==> src/rtl/apb_pkg.sv <==
// -----------------------------------------------------------------------------
// apb_pkg
// Shared types, widths and address-decode helper for the APB completer
// (apb_slave_mem) and its register bank.
// -----------------------------------------------------------------------------
package apb_pkg;

    localparam int APB_ADDR_W = 32;
    localparam int APB_DATA_W = 32;

    typedef enum logic [1:0] {
        IDLE   = 2'd0,
        SETUP  = 2'd1,
        ACCESS = 2'd2
    } apb_slv_state_t;

    // Flags a word access that is misaligned or falls outside the DEPTH-word
    // window starting at base. The subtraction is unsigned, so addresses
    // below base wrap to large offsets and land out of range.
    function automatic logic apb_addr_err(
        input logic [APB_ADDR_W-1:0] addr,
        input logic [APB_ADDR_W-1:0] base,
        input int unsigned           depth
    );
        logic [APB_ADDR_W-1:0] off;
        off = addr - base;
        return (addr[1:0] != 2'b00) || (off >= APB_ADDR_W'(depth << 2));
    endfunction

endpackage

==> src/rtl/apb_regbank.sv <==
// -----------------------------------------------------------------------------
// apb_regbank
// DEPTH x DATA_WIDTH flop array, cleared by async reset.
// Ports:
//   pclk, preset_n   clock / async active-low clear of every word
//   i_we             write enable (word i_widx <= i_wdata at pclk rise)
//   i_widx, i_wdata  write port
//   i_ridx, o_rdata  combinational read port
// -----------------------------------------------------------------------------
module apb_regbank #(
    parameter int DEPTH      = 64,
    parameter int DATA_WIDTH = 32
) (
    input  logic                     pclk,
    input  logic                     preset_n,
    input  logic                     i_we,
    input  logic [$clog2(DEPTH)-1:0] i_widx,
    input  logic [DATA_WIDTH-1:0]    i_wdata,
    input  logic [$clog2(DEPTH)-1:0] i_ridx,
    output logic [DATA_WIDTH-1:0]    o_rdata
);

    logic [DEPTH-1:0][DATA_WIDTH-1:0] r_mem;

    always_ff @(posedge pclk or negedge preset_n) begin
        if (!preset_n) begin
            r_mem <= '0;
        end else if (i_we) begin
            r_mem[i_widx] <= i_wdata;
        end
    end

    assign o_rdata = r_mem[i_ridx];

endmodule

==> src/rtl/apb_slave_mem.sv <==
// -----------------------------------------------------------------------------
// apb_slave_mem
// APB completer backed by a word-addressed register bank, with WAIT_CYCLES
// wait states before pready and pslverr on misaligned / out-of-range access.
// Ports:
//   pclk, preset_n           clock / async active-low reset
//   psel, penable, pwrite    APB control from the requester
//   paddr, pwdata            byte address / write data (latched at setup)
//   prdata, pready, pslverr  response; prdata and pslverr are 0 unless pready
// -----------------------------------------------------------------------------
module apb_slave_mem
    import apb_pkg::*;
#(
    parameter int                    ADDR_WIDTH  = 32,
    parameter int                    DATA_WIDTH  = 32,
    parameter int                    DEPTH       = 64,
    parameter int                    WAIT_CYCLES = 1,
    parameter logic [ADDR_WIDTH-1:0] BASE_ADDR   = '0
) (
    input  logic                  pclk,
    input  logic                  preset_n,
    input  logic                  psel,
    input  logic                  penable,
    input  logic                  pwrite,
    input  logic [ADDR_WIDTH-1:0] paddr,
    input  logic [DATA_WIDTH-1:0] pwdata,
    output logic [DATA_WIDTH-1:0] prdata,
    output logic                  pready,
    output logic                  pslverr
);

    localparam int IDX_W = $clog2(DEPTH);

    apb_slv_state_t        r_state, w_state_nxt, w_phase;
    logic [3:0]            r_wcnt, w_wcnt_nxt;
    logic                  r_write, r_err;
    logic [IDX_W-1:0]      r_idx;
    logic [DATA_WIDTH-1:0] r_wdata;

    logic                  w_latch, w_err, w_ready, w_we;
    logic [ADDR_WIDTH-1:0] w_off;
    logic [IDX_W-1:0]      w_idx;
    logic [DATA_WIDTH-1:0] w_rdata;

    assign w_off = paddr - BASE_ADDR;
    assign w_idx = IDX_W'(w_off >> 2);
    assign w_err = apb_addr_err(APB_ADDR_W'(paddr), APB_ADDR_W'(BASE_ADDR), DEPTH);

    // The setup phase is the cycle in which psel rises with penable low; it
    // is recognised combinationally so the registered state is already
    // ACCESS in the first penable cycle (zero-wait pready needs this).
    // psel+penable seen outside ACCESS is not a setup and is ignored.
    always_comb begin
        w_phase = IDLE;
        if (r_state == ACCESS) begin
            w_phase = ACCESS;
        end else if (psel && !penable) begin
            w_phase = SETUP;
        end
    end

    always_comb begin
        w_state_nxt = r_state;
        w_wcnt_nxt  = r_wcnt;
        w_latch     = 1'b0;
        case (w_phase)
            SETUP: begin
                w_latch     = 1'b1;
                w_wcnt_nxt  = 4'(WAIT_CYCLES);
                w_state_nxt = ACCESS;
            end
            ACCESS: begin
                if (!psel) begin
                    w_state_nxt = IDLE;              // abort: no write
                end else if (penable) begin
                    if (r_wcnt != 4'd0) begin
                        w_wcnt_nxt = r_wcnt - 4'd1;
                    end else begin
                        w_state_nxt = IDLE;          // completion cycle
                    end
                end
                // psel with penable low: requester is stalling, hold count
            end
            default: w_state_nxt = IDLE;
        endcase
    end

    always_ff @(posedge pclk or negedge preset_n) begin
        if (!preset_n) begin
            r_state <= IDLE;
            r_wcnt  <= '0;
            r_write <= 1'b0;
            r_err   <= 1'b0;
            r_idx   <= '0;
            r_wdata <= '0;
        end else begin
            r_state <= w_state_nxt;
            r_wcnt  <= w_wcnt_nxt;
            if (w_latch) begin
                r_write <= pwrite;
                r_err   <= w_err;
                r_idx   <= w_idx;
                r_wdata <= pwdata;
            end
        end
    end

    assign w_ready = (r_state == ACCESS) && psel && penable && (r_wcnt == 4'd0);
    assign w_we    = w_ready && r_write && !r_err;

    apb_regbank #(
        .DEPTH      (DEPTH),
        .DATA_WIDTH (DATA_WIDTH)
    ) u_regbank (
        .pclk     (pclk),
        .preset_n (preset_n),
        .i_we     (w_we),
        .i_widx   (r_idx),
        .i_wdata  (r_wdata),
        .i_ridx   (r_idx),
        .o_rdata  (w_rdata)
    );

    assign pready  = w_ready;
    assign pslverr = w_ready && r_err;
    assign prdata  = (w_ready && !r_err) ? w_rdata : '0;

endmodule

==> config.mk <==
export PLATFORM = asap7
export DESIGN_NAME = apb_slave_mem
export DESIGN_NICKNAME = d
export VERILOG_FILES = /design/src/rtl/apb_pkg.sv /design/src/rtl/apb_regbank.sv /design/src/rtl/apb_slave_mem.sv
export SDC_FILE = /design/constraint.sdc
export NUM_CORES = 2
export LEC_CHECK = 0
export BUFFER_PORTS_ARGS = -buffer_cell BUFx2_ASAP7_75t_R
export CORE_MARGIN = 1.2
export CORE_UTILIZATION = 64
export CORNER = TC
export DETAILED_ROUTE_END_ITERATION = 16
export PLACE_DENSITY_LB_ADDON = 0.1
export SLEW_MARGIN = 30
export SYNTH_ARGS = -nofsm -noshare
export SYNTH_HDL_FRONTEND = slang
export SYNTH_SLANG_ARGS = --single-unit
==> constraint.sdc <==
# times in ps, capacitances in fF
create_clock -name pclk -period 378 [get_ports pclk]
set_input_delay 18.9 -clock pclk [delete_from_list [all_inputs] [get_ports pclk]]
set_output_delay 18.9 -clock pclk [all_outputs]
set_load 1 [all_outputs]
Yosys cells after proc, flatten, opt, wreduce, memory -nomap -nowiden
Index checks and enable logic that the tools add are counted.
{"block": "word_totals", "ramBits": 0, "memories": 0, "out_inout_bits": 34, "latch_bits": 0, "register_bits": 2094, "mem_bits_ro": 0}
{"block": "op_classes", "mux": 17, "n_div": 0, "n_shift": 0, "eq_ne": 8, "multipliers": 0, "n_addsub": 1, "reduce_logical": 18, "n_bitwise": 0, "magnitude_cmp": 3}
{"op": "2048-bit bitwise mux", "count": 1}
{"op": "32-bit binary-select mux with 6-bit select", "count": 1}
{"op": "32-bit demux with 6-bit select", "count": 1}
{"op": "32-bit two-way mux", "count": 3}
{"op": "32-bit by 9-bit >= comparator with 1-bit output, second input constant", "count": 1}
{"op": "4-bit two-way mux", "count": 3}
{"op": "1-bit logical AND", "count": 9}
{"op": "2-bit two-way mux", "count": 4}
{"op": "4-bit one-hot mux with 2 select lines", "count": 1}
{"op": "6-bit by 7-bit less-than comparator with 1-bit output, second input constant", "count": 1}
{"op": "6-bit by 1-bit >= comparator with 1-bit output, second input constant", "count": 1}
{"op": "2-bit inequality test, second input constant", "count": 3}
{"op": "3-bit inequality test, second input constant", "count": 2}
{"op": "2-bit equality test, second input constant", "count": 2}
{"op": "4-bit zero test", "count": 1}
{"op": "2-bit one-hot mux with 2 select lines", "count": 1}
{"op": "4-bit AND reduction", "count": 1}
{"op": "2-bit nonzero test", "count": 2}
{"op": "4-bit nonzero test", "count": 1}
{"op": "4-bit by 1-bit subtractor with 4-bit output, second input constant", "count": 1}
{"op": "2-bit by 1-bit equality test with 1-bit output, second input constant", "count": 1}
{"op": "1-bit zero test", "count": 2}
{"op": "1-bit two-way mux", "count": 2}
{"op": "2-bit AND reduction", "count": 1}
{"op": "1-bit logical OR", "count": 1}

Depth between registers and ports, before layout
{"block": "logic_depth", "depth_word": 7, "depth_mapped": 11, "ltp_nobuf": 6}

By module
A second synthesis with hierarchy kept.
{"block": "unflattened", "hier_cells": 10968, "hier_area_um2": 1571.782}
{"mod": "apb_regbank", "seq_area_each_um2": 776.356, "cells_per_inst": 10714, "instances": 1, "area_each_um2": 1537.840}
{"mod": "apb_slave_mem", "seq_area_each_um2": 17.059, "cells_per_inst": 254, "instances": 1, "area_each_um2": 33.942}

Least setup slack after synthesis
OpenSTA, ideal clock, no wires.
{"block": "synth_timing", "path_kind": "reg2reg", "start": "register r_wcnt[0]", "end": "register u_regbank.r_mem[487] (netlist bit)", "slack_ps": 18.1, "t_arrival_ps": 334.1, "path_stages_with_launch": 10, "setup_ps": 25.8, "cell_sequence": "DFFASRHQNx1 AND3x1 NAND2x1 OR4x1 BUFx2 BUFx2 OR3x1 BUFx2 BUFx2 AOI21x1"}
{"block": "synth_between", "elab_chain_cells": 4}
{"element": "start, declared", "line_no": "apb_slave_mem.sv:35", "text": "logic [3:0] r_wcnt, w_wcnt_nxt;"}
{"element": "start signal, assigned", "line_no": "apb_slave_mem.sv:98", "text": "r_wcnt <= w_wcnt_nxt;"}
{"element": "4-bit zero test", "line_no": "apb_slave_mem.sv:108", "text": "assign w_ready = (r_state == ACCESS) && psel && penable && (r_wcnt == 4'd0);"}
{"element": "1-bit logical AND", "line_no": "apb_slave_mem.sv:108"}
{"element": "1-bit logical AND (2 in a row)", "line_no": "apb_slave_mem.sv:109", "text": "assign w_we = w_ready && r_write && !r_err;"}
{"element": "end signal, assigned by index", "line_no": "apb_regbank.sv:29", "text": "r_mem[i_widx] <= i_wdata;"}
{"element": "end, declared", "line_no": "apb_regbank.sv:23", "text": "logic [DEPTH-1:0][DATA_WIDTH-1:0] r_mem;"}
Every way passes these cells.
A chain may end at the register's enable or synchronous reset.

Worst setup path in the final report
{"block": "layout_timing", "start": "register r_idx[2]", "end": "output prdata[26]"}
{"block": "layout_between", "elab_chain_cells": 3}
{"element": "start, declared", "line_no": "apb_slave_mem.sv:37", "text": "logic [IDX_W-1:0] r_idx;"}
{"element": "start signal, assigned", "line_no": "apb_slave_mem.sv:102", "text": "r_idx <= w_idx;"}
{"element": "32-bit binary-select mux with 6-bit select", "line_no": "apb_regbank.sv:33", "text": "assign o_rdata = r_mem[i_ridx];"}
{"element": "32-bit two-way mux (implied by the code)", "line_no": "apb_regbank.sv:33"}
{"element": "32-bit two-way mux", "line_no": "apb_slave_mem.sv:126", "text": "assign prdata = (w_ready && !r_err) ? w_rdata : '0;"}
{"element": "end, declared", "line_no": "apb_slave_mem.sv:27", "text": "output logic [DATA_WIDTH-1:0] prdata,"}
Every way passes these cells. The select of a mux whose other input is x is not followed.

==> flow_metrics.tcl <==
set metrics [dict create \
    ys_seq_area_share_pct 49.2 \
    clk_latency_ps 119 \
    nFillCells 11700 \
    wirelength_um 56100 \
    viasPerCell 9.40 \
    io_pins 103 \
    synth_area_leaders "DFFASRHQNx1 49%, AOI21x1 13%, AND2x2 7.2%" \
    diodes 0 \
    synthToLayoutAreaGrowth_pct 16.1 \
    p_int_mw 10.5 \
    synth_comb_area_leader "compound AO/OA/AOI/OAI gates" \
    synth_seq_cells 2093 \
    synth_xor_area_share_pct 0 \
    route.detailed.drc 0 \
    slowest_delay_ps 66 \
    ys_warn_count 1 \
    p_leak_nw 1750 \
    start_util_pct 64.4 \
    max_cap_viol_count 0 \
    syn_avg_cell_area_um2 0.158 \
    place.gp.congestion 0.678 \
    path_common_cell "BUFx3" \
    crit_path_start_kind "flip-flop" \
    port_buffers 102 \
    combPwrFrac_pct 28.5 \
    setup_slack_ps -187 \
    hpwl_um 38900 \
    synth_most_common_cell "DFFASRHQNx1" \
    cts-htree-levels 3 \
    fin_area_um2 1870 \
    grt_pass1_vias 107000 \
    grt_overflow 0 \
    clk_pin_slew_ps 18 \
    layout-drive-gt1-share_pct 31.5 \
    grtUsageTotal_pct 23.6 \
    status "complete, but fails checks" \
    rows 185 \
    finalHoldWorstSlack_ps 11.1 \
    post-route-period-util_pct 150 \
    multiInputGateArea_um2 709 \
    synth_area_leader_cell "DFFASRHQNx1" \
    grt_pass1_wl_um 77100 \
    switchingPower_mw 5.35 \
    critical-path-slowest-cell "DFFASRHQNx1" \
    place_ws_ps -73.6 \
    fin_nets 13000 \
    synth-compound-area-share_pct 26.8 \
    ys_types 44 \
    swShare_pct 33.7 \
    placed_cell_area_um2 1760 \
    netlist_area_um2 1610 \
    worst_slew_pin_slew_ps 238 \
    synth-async-reset-ratio_pct 100 \
    rsz0062_at_grt "yes" \
    yosys.area_share.adder_pct 0 \
    drtAntennaViolNets 0 \
    synth_top_area_share_pct 49.2 \
    crit_chain "BUFx3 > BUFx3 > BUFx12f > AND2x2 > AO21x1 > OA22x2 > OA211x2 > OAI22x1 > OA31x2 > BUFx3" \
    violations "setup timing" \
    wire_per_inst_um 4.13 \
    drtPass1Iterations 6 \
    die_h_um 52.6 \
    yosys-top-cells-count "2093 x DFFASRHQNx1, 1838 x AOI21x1, 1327 x AND2x2" \
    syn-instance-count 10200 \
    hold_viol 0 \
    cts_tree "done" \
    synth-simple-area-share_pct 16.9 \
    p_total_mw 15.9 \
    pwr-share-seq_pct 34.5 \
    critPathArrivalTime_ps 546 \
    die_area_um2 2770 \
    pwr-share-clk_pct 37.0 \
    num_vias 128000 \
    grt_max_degree 134 \
    cts.sinks 2093 \
    final_util_pct 74.8 \
    hold_path.class "input pin to async pin" \
    yosys_most_used_dff "DFFASRHQNx1" \
    drv_slew 0 \
    root_buffer "BUFx16f" \
    cts_max_path_buffers 3 \
    drt_iter0_markers 4170 \
    regArea_um2 793 \
    path_class "flip-flop to output port" \
    worst_ep_required_time_ps 359 \
    peakVddDrop_mv 5.55 \
    core_um2 2500 \
    cts_buffers 111 \
    path_max_fanout 47 \
    max_freq_mhz 1770 \
    p_per_area_nw_per_um2 8460 \
    period_minus_slack_ps 565 \
    clock_skew_ps 17.9 \
    relSlewSlack_pct 25.7 \
    end_kind "output port" \
    finalSetupViolCount 1149 \
    die_w_um 52.6 \
]
## worst max-delay path, delay by kind of cell (launching register included)
family / cells / cell delay [ps]
buf+inv: 4 / 98
flops: 1 / 66
simple gates: 1 / 48
compound gates: 5 / 167
## final timing paths
| path | startpoint | end | slack, ps | cells after the start |
|---|---|---|---|---|
| max | r_idx[2] | prdata[26] | -187 | 10 |
| min | preset_n | u_regbank.r_mem[1523] | 11 | 6 |
| max reg2reg | r_idx[1] | u_regbank.r_mem[807] | -28 | 9 |
| min reg2reg | u_regbank.r_mem[72] | u_regbank.r_mem[72] | 56 | 1 |
| max in group asynchronous | preset_n | u_regbank.r_mem[1383] | 141 | 9 |
| min in group pclk | pwdata[15] | r_wdata[15] | 21 | 8 |
## power by group through the flow
stage               Combinational [mW]  Sequential (mW)  Clock (mW)
floorplan                         2.48             5.55           0
global placement                  3.98             5.62           0
detailed placement                3.99             5.62           0
CTS                               4.28             5.49        5.78
global route                      4.53             5.47        5.96
finish                            4.52             5.48        5.86
## layout by cell type, fill, tap and decap left out, types with 156 or more instances in the layout
cell type	netlist	final
NAND2x1	462	449
DFFASRHQNx1	2093	2093
TIEHIx1	1	2093
OA211x2	167	167
BUFx6f	125	479
AO221x1	160	156
BUFx2	848	337
INVx1	422	421
AO21x1	298	288
AND2x2	1327	1309
AND3x1	763	755
AOI21x1	1838	1838
OAI22x1	350	350
OA21x2	310	310
BUFx3	127	643
## cell type report
cell class | count | area share, %
Inverter | 424 | 1.01
Multi-Input combinational cell | 6599 | 37.8
Timing Repair Buffer | 1602 | 9.77
Clock inverter | 46 | 0.223
Tap cell | 557 | 0.867
Clock buffer | 161 | 3.04
Tie cell | 2093 | 4.89
Sequential cell | 2093 | 42.4
## flip-flops by register name, indices dropped and copies added, names as in the netlist
register / flops
r_err: 1
r_idx: 6
r_state: 1
r_wcnt: 4
r_wdata: 32
r_write: 1
u_regbank.r_mem: 2048
## metrics by stage
step                instances  TNS [ps]
floorplan               12300         0
detailed placement      13000    -22581
global placement        13000    -19996
global route            13600    -11992
finish                  13600    -15489
CTS                     13500     -9138
## timing repair
item                                    CTS  global route
hold buffers                            247             0
setup buffers                            74            31
endpoints found under the hold margin  1205             0
setup endpoints to repair              1422          1465
gates cloned                             10             4
gates resized for setup                 269            95
pin swaps                                66            45
## cells by family (layout without fill, tap and decap cells)
logic type / Yosys count / count (layout)
buffers and inverters: 1545 / 2233
other: 1 / 2093
DFF: 2093 / 2093
AOI/OAI and AO/OA: 3545 / 3545
and+or+nand+nor: 3053 / 3054
## layer usage
layer  vias to the layer above  global-route usage, %  wire length, um
M5                         158                   6.39             2590
M1                       38600                      -                -
M3                       17000                   45.6            26000
M6                           4                 0.0622              174
M4                        1751                   14.7            14200
M2                       70100                   50.7            13200
M7                           -                 0.0595               19
No activity file was read; power rests on OpenSTA's default activity.
